## src/rtl/sync_wconv_fifo_if.sv

```systemverilog
// Stream bundle for sync_wconv_fifo: write side, read side and status.
// master drives writes and read-ready; slave is the FIFO itself.
interface sync_wconv_fifo_if #(
    parameter int IN_DATA_WIDTH  = 8,
    parameter int OUT_DATA_WIDTH = 32,
    parameter int FIFO_DEPTH     = 4
);
    localparam int WIDE =
        (IN_DATA_WIDTH > OUT_DATA_WIDTH) ? IN_DATA_WIDTH : OUT_DATA_WIDTH;
    localparam int NARROW =
        (IN_DATA_WIDTH > OUT_DATA_WIDTH) ? OUT_DATA_WIDTH : IN_DATA_WIDTH;
    localparam int CAT_NUM    = WIDE / NARROW;
    localparam int ADDR_WIDTH = $clog2(FIFO_DEPTH);

    logic [IN_DATA_WIDTH-1:0]  data_i;
    logic                      wr_valid_i;
    logic                      wr_ready_o;
    logic                      wr_last_i;
    logic [CAT_NUM-1:0]        wr_keep_i;
    logic [OUT_DATA_WIDTH-1:0] data_o;
    logic                      rd_valid_i;
    logic                      rd_ready_o;
    logic                      rd_last_o;
    logic [CAT_NUM-1:0]        rd_keep_o;
    logic                      empty_o;
    logic                      full_o;
    logic [ADDR_WIDTH:0]       counter;

    modport master (
        output data_i, wr_valid_i, wr_last_i, wr_keep_i, rd_valid_i,
        input  wr_ready_o, data_o, rd_ready_o, rd_last_o, rd_keep_o,
        input  empty_o, full_o, counter
    );

    modport slave (
        input  data_i, wr_valid_i, wr_last_i, wr_keep_i, rd_valid_i,
        output wr_ready_o, data_o, rd_ready_o, rd_last_o, rd_keep_o,
        output empty_o, full_o, counter
    );
endinterface

```

## src/rtl/sync_wconv_fifo.sv

```systemverilog
// Synchronous FIFO with integer-ratio up/down width conversion,
// per-beat last and lane-valid keep qualifiers.
module sync_wconv_fifo #(
    parameter int IN_DATA_WIDTH  = 8,
    parameter int OUT_DATA_WIDTH = 32,
    parameter int FIFO_DEPTH     = 4,
    parameter     ORDER          = "LSB"
) (
    input logic              clk,
    input logic              rst,
    sync_wconv_fifo_if.slave bus
);
    localparam int WIDE =
        (IN_DATA_WIDTH > OUT_DATA_WIDTH) ? IN_DATA_WIDTH : OUT_DATA_WIDTH;
    localparam int NARROW =
        (IN_DATA_WIDTH > OUT_DATA_WIDTH) ? OUT_DATA_WIDTH : IN_DATA_WIDTH;
    localparam int CAT_NUM    = WIDE / NARROW;
    localparam int ADDR_WIDTH = $clog2(FIFO_DEPTH);
    localparam int PW         = ADDR_WIDTH + 1;
    localparam int LW         = (CAT_NUM > 1) ? $clog2(CAT_NUM) : 1;
    localparam int CW         = $clog2(CAT_NUM + 1);
    localparam bit UP         = OUT_DATA_WIDTH > IN_DATA_WIDTH;
    localparam bit DN         = IN_DATA_WIDTH > OUT_DATA_WIDTH;
    localparam bit MSB_FIRST  = (ORDER == "MSB");

    localparam logic [PW-1:0] DEPTH_P  = PW'(FIFO_DEPTH);
    localparam logic [LW-1:0] LANE_MAX = LW'(CAT_NUM - 1);

    logic [WIDE-1:0]       mem_q [FIFO_DEPTH];
    logic [CW-1:0]         cnt_mem_q [FIFO_DEPTH];
    logic [FIFO_DEPTH-1:0] last_mem_q;

    logic [PW-1:0]   wr_ptr_q, wr_ptr_d;
    logic [PW-1:0]   rd_ptr_q, rd_ptr_d;
    logic [LW-1:0]   lane_q, lane_d;
    logic [LW-1:0]   rlane_q, rlane_d;
    logic [WIDE-1:0] pack_q, pack_d;

    logic [PW-1:0]         count;
    logic                  empty, full;
    logic                  wr_hs, rd_hs;
    logic                  push, pop, at_end;
    logic [ADDR_WIDTH-1:0] wr_addr, rd_addr;
    logic [WIDE-1:0]       wr_word, rd_word;
    logic [CW-1:0]         wr_cnt, rd_cnt, keep_cnt;
    logic [CAT_NUM-1:0]    keep;
    int                    rd_shift;

    // Lane 0 is always first in time; ORDER only picks where it lands.
    function automatic logic [LW-1:0] lane_pos(input logic [LW-1:0] l);
        return MSB_FIRST ? LANE_MAX - l : l;
    endfunction

    assign count   = wr_ptr_q - rd_ptr_q;
    assign empty   = (count == '0);
    assign full    = (count == DEPTH_P);
    assign wr_hs   = bus.wr_valid_i & ~full;
    assign rd_hs   = bus.rd_valid_i & ~empty;
    assign wr_addr = wr_ptr_q[ADDR_WIDTH-1:0];
    assign rd_addr = rd_ptr_q[ADDR_WIDTH-1:0];
    assign rd_word = mem_q[rd_addr];
    assign rd_cnt  = cnt_mem_q[rd_addr];

    // Holes below the top keep bit still count as valid lanes.
    always_comb begin
        keep_cnt = CW'(1);
        for (int i = 0; i < CAT_NUM; i++) begin
            if (bus.wr_keep_i[i]) keep_cnt = CW'(i + 1);
        end
    end

    always_comb begin
        wr_word = WIDE'(bus.data_i);
        wr_cnt  = CW'(1);
        if (UP) begin
            wr_word = pack_q
                    | (WIDE'(bus.data_i)
                       << (NARROW * int'(lane_pos(lane_q))));
            wr_cnt  = CW'(lane_q) + CW'(1);
        end else if (DN) begin
            wr_cnt = keep_cnt;
        end
    end

    assign push = UP ? wr_hs & ((lane_q == LANE_MAX) | bus.wr_last_i)
                     : wr_hs;
    assign at_end = DN ? ((CW'(rlane_q) + CW'(1)) == rd_cnt) : 1'b1;
    assign pop    = rd_hs & at_end;

    always_comb begin
        lane_d  = lane_q;
        pack_d  = pack_q;
        rlane_d = rlane_q;
        if (UP && wr_hs) begin
            if (push) begin
                lane_d = '0;
                pack_d = '0;
            end else begin
                lane_d = lane_q + LW'(1);
                pack_d = wr_word;
            end
        end
        if (DN && rd_hs) begin
            rlane_d = at_end ? '0 : rlane_q + LW'(1);
        end
        wr_ptr_d = wr_ptr_q + PW'(push);
        rd_ptr_d = rd_ptr_q + PW'(pop);
    end

    always_ff @(posedge clk or posedge rst) begin
        if (rst) begin
            wr_ptr_q <= '0;
            rd_ptr_q <= '0;
            lane_q   <= '0;
            rlane_q  <= '0;
            pack_q   <= '0;
        end else begin
            wr_ptr_q <= wr_ptr_d;
            rd_ptr_q <= rd_ptr_d;
            lane_q   <= lane_d;
            rlane_q  <= rlane_d;
            pack_q   <= pack_d;
        end
    end

    always_ff @(posedge clk) begin
        if (push) begin
            mem_q[wr_addr]      <= wr_word;
            cnt_mem_q[wr_addr]  <= wr_cnt;
            last_mem_q[wr_addr] <= bus.wr_last_i;
        end
    end

    always_comb begin
        keep = '0;
        if (!empty) begin
            if (UP) begin
                for (int i = 0; i < CAT_NUM; i++) begin
                    keep[i] = (CW'(i) < rd_cnt);
                end
            end else begin
                keep = CAT_NUM'(1);
            end
        end
    end

    assign rd_shift = DN ? NARROW * int'(lane_pos(rlane_q)) : 0;

    assign bus.data_o     = OUT_DATA_WIDTH'(rd_word >> rd_shift);
    assign bus.rd_keep_o  = keep;
    assign bus.rd_last_o  = ~empty & last_mem_q[rd_addr] & at_end;
    assign bus.rd_ready_o = ~empty;
    assign bus.wr_ready_o = ~full;
    assign bus.empty_o    = empty;
    assign bus.full_o     = full;
    assign bus.counter    = count;
endmodule
```

## src/flat_wrapper.sv

```systemverilog
// flat-port wrapper written by rule: the top's interface ports become plain ports
module sync_wconv_fifo_flat 
#(
    parameter int IN_DATA_WIDTH  = 8,
    parameter int OUT_DATA_WIDTH = 32,
    parameter int FIFO_DEPTH     = 4,
    parameter     ORDER          = "   "
)
  (clk, rst, bus_data_i, bus_wr_valid_i, bus_wr_last_i, bus_wr_keep_i, bus_rd_valid_i, bus_wr_ready_o, bus_data_o, bus_rd_ready_o, bus_rd_last_o, bus_rd_keep_o, bus_empty_o, bus_full_o, bus_counter);
  sync_wconv_fifo_if #(.IN_DATA_WIDTH(IN_DATA_WIDTH), .OUT_DATA_WIDTH(OUT_DATA_WIDTH), .FIFO_DEPTH(FIFO_DEPTH)) bus_i ();
  input logic clk;
  input logic rst;
  input wire logic [$bits(bus_i.data_i)-1:0] bus_data_i;
  input wire logic [$bits(bus_i.wr_valid_i)-1:0] bus_wr_valid_i;
  input wire logic [$bits(bus_i.wr_last_i)-1:0] bus_wr_last_i;
  input wire logic [$bits(bus_i.wr_keep_i)-1:0] bus_wr_keep_i;
  input wire logic [$bits(bus_i.rd_valid_i)-1:0] bus_rd_valid_i;
  output wire logic [$bits(bus_i.wr_ready_o)-1:0] bus_wr_ready_o;
  output wire logic [$bits(bus_i.data_o)-1:0] bus_data_o;
  output wire logic [$bits(bus_i.rd_ready_o)-1:0] bus_rd_ready_o;
  output wire logic [$bits(bus_i.rd_last_o)-1:0] bus_rd_last_o;
  output wire logic [$bits(bus_i.rd_keep_o)-1:0] bus_rd_keep_o;
  output wire logic [$bits(bus_i.empty_o)-1:0] bus_empty_o;
  output wire logic [$bits(bus_i.full_o)-1:0] bus_full_o;
  output wire logic [$bits(bus_i.counter)-1:0] bus_counter;
  assign bus_i.data_i = bus_data_i;
  assign bus_i.wr_valid_i = bus_wr_valid_i;
  assign bus_i.wr_last_i = bus_wr_last_i;
  assign bus_i.wr_keep_i = bus_wr_keep_i;
  assign bus_i.rd_valid_i = bus_rd_valid_i;
  assign bus_wr_ready_o = bus_i.wr_ready_o;
  assign bus_data_o = bus_i.data_o;
  assign bus_rd_ready_o = bus_i.rd_ready_o;
  assign bus_rd_last_o = bus_i.rd_last_o;
  assign bus_rd_keep_o = bus_i.rd_keep_o;
  assign bus_empty_o = bus_i.empty_o;
  assign bus_full_o = bus_i.full_o;
  assign bus_counter = bus_i.counter;
  sync_wconv_fifo #(.IN_DATA_WIDTH(IN_DATA_WIDTH), .OUT_DATA_WIDTH(OUT_DATA_WIDTH), .FIFO_DEPTH(FIFO_DEPTH), .ORDER(ORDER)) u_core (.clk(clk), .rst(rst), .bus(bus_i));
endmodule
```

## config.mk

```make
export PLATFORM = asap7
export DESIGN_NAME = sync_wconv_fifo_flat
export DESIGN_NICKNAME = d
export VERILOG_FILES = /design/src/rtl/sync_wconv_fifo_if.sv /design/src/rtl/sync_wconv_fifo.sv /design/src/flat_wrapper.sv
export SDC_FILE = /design/constraint.sdc
export NUM_CORES = 1
export LEC_CHECK = 0
export BUFFER_PORTS_ARGS = -buffer_cell BUFx2_ASAP7_75t_R
export CAP_MARGIN = 10
export CORE_MARGIN = 0.5
export CORE_UTILIZATION = 56
export CORNER = BC
export CTS_CLUSTER_DIAMETER = 20
export DETAILED_ROUTE_END_ITERATION = 16
export PLACE_DENSITY = 0.79
export SLEW_MARGIN = 40
export SYNTH_ARGS = -nofsm -noshare
export SYNTH_HDL_FRONTEND = slang
export SYNTH_SLANG_ARGS = --single-unit
```

## constraint.sdc

```tcl
# times in ps, capacitances in fF
create_clock -name clk -period 520 [get_ports clk]
set_input_delay 156 -clock clk [delete_from_list [all_inputs] [get_ports clk]]
set_output_delay 156 -clock clk [all_outputs]
set_load 0.5 [all_outputs]
```

# [After elaboration in Yosys (flattened, before gate mapping)]
# Memory sizes are Yosys's and may differ from the RTL's.
# Cells that the tools add are included.
[classes] addsub=5 magnitude_cmp=7 n_eq_ne=2 n_shift=1 n_mux=10 bitwise_logic=8 n_reduce_logical=2
[ops] cell="$mux W32" n=1
[ops] cell="$or A32 B32 Y32" n=1
[ops] cell="$shl A8 B5 Y32" n=1
[ops] cell="$add A3 B1 Y3" n=2
[ops] cell="$lt A1 B3 Y1 const A" n=2
[ops] cell="$lt A2 B3 Y1 const A" n=2
[ops] cell="$lt A2 B3 Y1 const B" n=2
[ops] cell="$and A1 B1 Y1" n=4
[ops] cell="$bwmux W4" n=1
[ops] cell="$mux W1" n=4
[ops] cell="$mux W4" n=1
[ops] cell="$add A2 B1 Y3 const B" n=1
[ops] cell="$eq A3 B3 Y1 const B" n=1
[ops] cell="$logic_not A3 Y1" n=1
[ops] cell="$sub A3 B3 Y3" n=1
[ops] cell="$add A2 B1 Y2 const B" n=1
[ops] cell="$bmux W1 S2" n=1
[ops] cell="$demux W1 S2" n=1
[ops] cell="$eq A2 B2 Y1 const B" n=1
[ops] cell="$ge A2 B1 Y1 const B" n=1
[ops] cell="$mux W2" n=1
[ops] cell="$not A1 Y1" n=2
[ops] cell="$logic_and A1 B1 Y1" n=1
[ops] cell="$or A1 B1 Y1" n=1
[word_totals] ff_bits=44 mem_bits_rw=140 out_inout_bits=44 elab_cells=42 mem_count=2
[mem_list] memory="u_core.mem_q" words=4 word_bits=32 read_ports=1 rd_ports_with_merged_regs=0 write_ports=1 line_no="sync_wconv_fifo.sv:29" source="logic [WIDE-1:0] mem_q [FIFO_DEPTH];"
[mem_list] memory="u_core.cnt_mem_q" words=4 word_bits=3 read_ports=1 rd_ports_with_merged_regs=0 write_ports=1 line_no="sync_wconv_fifo.sv:30" source="logic [CW-1:0] cnt_mem_q [FIFO_DEPTH];"

# [Logic depth before layout (Yosys ltp)]
[logic_depth] depth_word=7 depth_mapped=12 depth_no_buf=9

# [Worst setup path after synthesis]
# Ideal clock, no wire load.
[synth_path] path_type="flip-flop to output port" start="register u_core.rd_ptr_q[1]" end="output port bus_wr_ready_o" arrival_time_ps=268.4 setup_slack_ps=95.6 path_stages_with_launch=12 cell_sequence="DFFASRHQNx1 -> BUFx6f -> INVx1 -> BUFx2 -> BUFx2 -> FAx1 -> XOR2x1 -> XOR2x2 -> INVx3 -> AND2x4 -> INVx3 -> BUFx4f"
[synth_via] elab_chain_len=3
[synth_rtl] element="from (decl)" line_no="sync_wconv_fifo.sv:34" source="logic [PW-1:0] rd_ptr_q, rd_ptr_d;"
[synth_rtl] element="from (signal assigned)" line_no="sync_wconv_fifo.sv:119" source="rd_ptr_q <= rd_ptr_d;"
[synth_rtl] element="$sub A3 B3 Y3" line_no="sync_wconv_fifo.sv:54" source="assign count = wr_ptr_q - rd_ptr_q;"
[synth_rtl] element="$eq A3 B3 Y1" line_no="sync_wconv_fifo.sv:56" source="assign full = (count == DEPTH_P);"
[synth_rtl] element="$not A1 Y1" line_no="sync_wconv_fifo.sv:153" source="assign bus.wr_ready_o = ~full;"
[synth_rtl] element="to (decl)" line_no="flat_wrapper.sv:18" source="output wire logic [$bits(bus_i.wr_ready_o)-1:0] bus_wr_ready_o;"
# Every way passes these cells.

# [Final worst setup path]
[layout_path] start="register u_core.wr_ptr_q[0]" end="output port bus_wr_ready_o"
[layout_via] elab_chain_len=3
[layout_rtl] element="from (decl)" line_no="sync_wconv_fifo.sv:33" source="logic [PW-1:0] wr_ptr_q, wr_ptr_d;"
[layout_rtl] element="from (signal assigned)" line_no="sync_wconv_fifo.sv:118" source="wr_ptr_q <= wr_ptr_d;"
[layout_rtl] element="$sub A3 B3 Y3" line_no="sync_wconv_fifo.sv:54"
[layout_rtl] element="$eq A3 B3 Y1" line_no="sync_wconv_fifo.sv:56"
[layout_rtl] element="$not A1 Y1" line_no="sync_wconv_fifo.sv:153"
# Every way passes these cells.

==> metrics <==
status completed; final net count 972; Internal 2.10 mW; Max Root-Sink Buffers 2; Hold-fix buffers, CTS 0; mapped cell area 129 sq um; DRT Wirelength 2570 um; clock skew 7.28 ps; I/O pin count 61; Worst-Margin Slew 199 ps; sequential power share 0.340; DP Worst Slack 91.8 ps; HPWL after detailed placement 1530 um; VDD IR-drop max 7.71 mV; Leak 71.5 nW; final worst setup slack 23.6 ps; DR pass1 iterations 5; CORE AREA 229 sq um; # rows 56; CTS buffer count 17; critical setup path kind register to primary output; post-DR wirelength/cell 2.39 um; unrepaired setup endpoints after global routing no; final setup violating endpoints 0; Crit. End Element primary output; post-CTS setup buffer count 0; Die ar. 261 sq um; M3 Track Usage GR 0.242; f_max 2.01 GHz; grt peak-use layer M2; Synth Warn # 1; most common cell after layout, fill and taps aside INVx1; Starting Density 0.563; CTS sink count 184; GR Util M2 0.296; Clock Power Share 0.137; first-pass GRT wire length 4020 um; P per Cell Area 24400 nW/um^2; post-synthesis sequential area ratio 0.444; crit path DAT 340 ps; Post-Syn Instances 910; Logic pwr share 0.524; Worst Path Required 364 ps; minimum clock period 496 ps; vias in the first global route 7891; Worst slew margin 0.378; most frequent cells in the layout INVx1, DFFHQNx1, OA33x2; die width 16.2 um; HP Class register to register; CP Max Fanout 69; Filler cells 1124; GPL Wtd Cong 0.539; GR Overflow Total 0; n_diodes 0; post-route setup TNS 0 ps; fin. max-slew vios 0; # port buffers 56; Starting DRT DRC Count 420; Total Power 3.35 mW; final antenna-violating net count 0; GR Util M4 0.0278; GRT Util Overall 0.120; TritonCTS clock tree done; CTS root buf BUFx4; H-tree levels 4; period utilization 0.955; Fin. Hold Viols 0; max cap viols 0; proportion of layout cells with a drive suffix above 1 0.345; crit path launch type register; Worst-path clk slew 14 ps; P&R area growth vs syn 6.59%; post-synthesis cell type count 37; Clk Latency, worst-skew pair 66 ps; Net Sw Frac 0.373; Mapped Avg Cell Area 0.141 sq um; DRC Markers 0; post_cts resized 0; Die H 16.2 um; FF+latch count, synth 184; largest net degree at the start of global routing 82; vias per inst 8.33; Psw 1.25 mW; vias 8990
final timing paths:
path / from / to / slack (ps) / depth (start not counted)
max: u_core.wr_ptr_q[0] / bus_wr_ready_o / 24 / 8
min: u_core.cnt_mem_q[3][1] / u_core.cnt_mem_q[3][1] / 35 / 1
max reg2reg: u_core.wr_ptr_q[0] / u_core.last_mem_q[3] / 149 / 9
min reg2reg: u_core.cnt_mem_q[3][1] / u_core.cnt_mem_q[3][1] / 35 / 1
max in group asynchronous: rst / u_core.pack_q[11] / 369 / 3
min in group asynchronous: rst / u_core.pack_q[26] / 112 / 3
flip-flops by register name, indices dropped and copies added (netlist names):
| register | count |
|---|---|
| u_core.rd_ptr_q | 3 |
| u_core.mem_q | 128 |
| u_core.pack_q | 32 |
| u_core.cnt_mem_q | 12 |
| u_core.wr_ptr_q | 3 |
| u_core.lane_q | 2 |
| u_core.last_mem_q | 4 |
per-stage QoR:
step / instance area, sq um / cells / util / hold slack [ps]
6_report: 137 / 1079 / 0.600 / 35.3
2_1_floorplan: 130 / 949 / - / 33.8
3_3_place_gp: 132 / 1045 / 0.576 / 34.7
3_5_place_dp: 132 / 1045 / 0.576 / 35.2
5_1_grt: 137 / 1079 / 0.600 / 36.2
4_1_cts: 137 / 1077 / 0.599 / 35.5
power groups by stage:
| stage | Clock, mW | Sequential [mW] | Combinational, mW |
|---|---|---|---|
| final | 0.459 | 1.14 | 1.75 |
| after global routing | 0.477 | 1.15 | 1.83 |
| after CTS | 0.460 | 1.14 | 1.75 |
| after detailed placement | 0 | 1.16 | 1.74 |
| after global placement | 0 | 1.15 | 1.73 |
| after floorplan | 0 | 1.13 | 1.57 |
routing by layer:
metal	vias up	routed length (um)
M6	0	0
M5	0	38
M7	-	0
M1	3329	-
M4	59	407
M3	799	1270
M2	4803	854
layout make-up:
cell class	instances	area, sq um	share of cell area
Multi-Input combinational cell	487	57.4	0.418
Sequential cell	184	57.2	0.416
Inverter	153	6.77	0.0493
Timing Repair Buffer	71	5.63	0.0410
Clock buffer	27	4.91	0.0358
Tap cell	112	3.27	0.0238
Tie cell	40	1.75	0.0127
Clock inverter	5	0.408	0.00297
kinds of logic (layout without fill, tap and decap cells):
logic type / count (synthesis) / in the layout / synth area share
AO/OA/AOI/OAI: 332 / 332 / 0.332
adder cells (fa/ha/maj): 1 / 1 / 0.00159
flip-flops: 184 / 184 / 0.444
other: 1 / 40 / 0.000340
XOR/XNOR: 10 / 10 / 0.0128
AND/OR/NAND/NOR: 144 / 144 / 0.0994
buffers and inverters: 238 / 256 / 0.110
synthesized netlist by cell type:
cell type      n  area [sq um]
AO211x2        6          1.40
AO31x2        16          3.73
XNOR2x2        4         0.642
OA211x2       67          7.81
XNOR2x1        1         0.175
BUFx12f        3         0.787
AOI22x1       36          5.25
OAI22x1        1         0.146
DFFHQNx1     144          42.0
INVx1        151          6.60
AO221x1        1         0.146
AND2x2        18          1.57
XOR2x2         3         0.481
OR3x1          1        0.0875
XOR2x1         2         0.350
AO21x1        85          7.44
AND3x1         5         0.437
OR2x2          5         0.437
OA22x2         1         0.146
NAND2x1       42          3.67
NOR2x1        68          5.95
BUFx3         19          1.66
AO32x1        12          1.40
BUFx2         57          4.16
NOR2x2         2         0.292
AND3x2         2         0.204
DFFASRHQNx1   40          15.2
OA21x2         6         0.612
OAI21x1        3         0.350
AO22x1         1         0.131
OA33x2        97          14.1
AND2x4         1         0.146
FAx1           1         0.204
INVx3          2         0.146
BUFx4f         1         0.117
BUFx6f         5         0.729
TIEHIx1        1        0.0437
critical path: stages, from the launching register on:
cell,delay (ps)
DFFASRHQNx1,69
AND2x2,28
FAx1,21
XOR2x1,20
XOR2x2,37
INVx3,20
AND2x4,42
INVx3,13
BUFx2,15
Power figures use the tool's default switching activity.
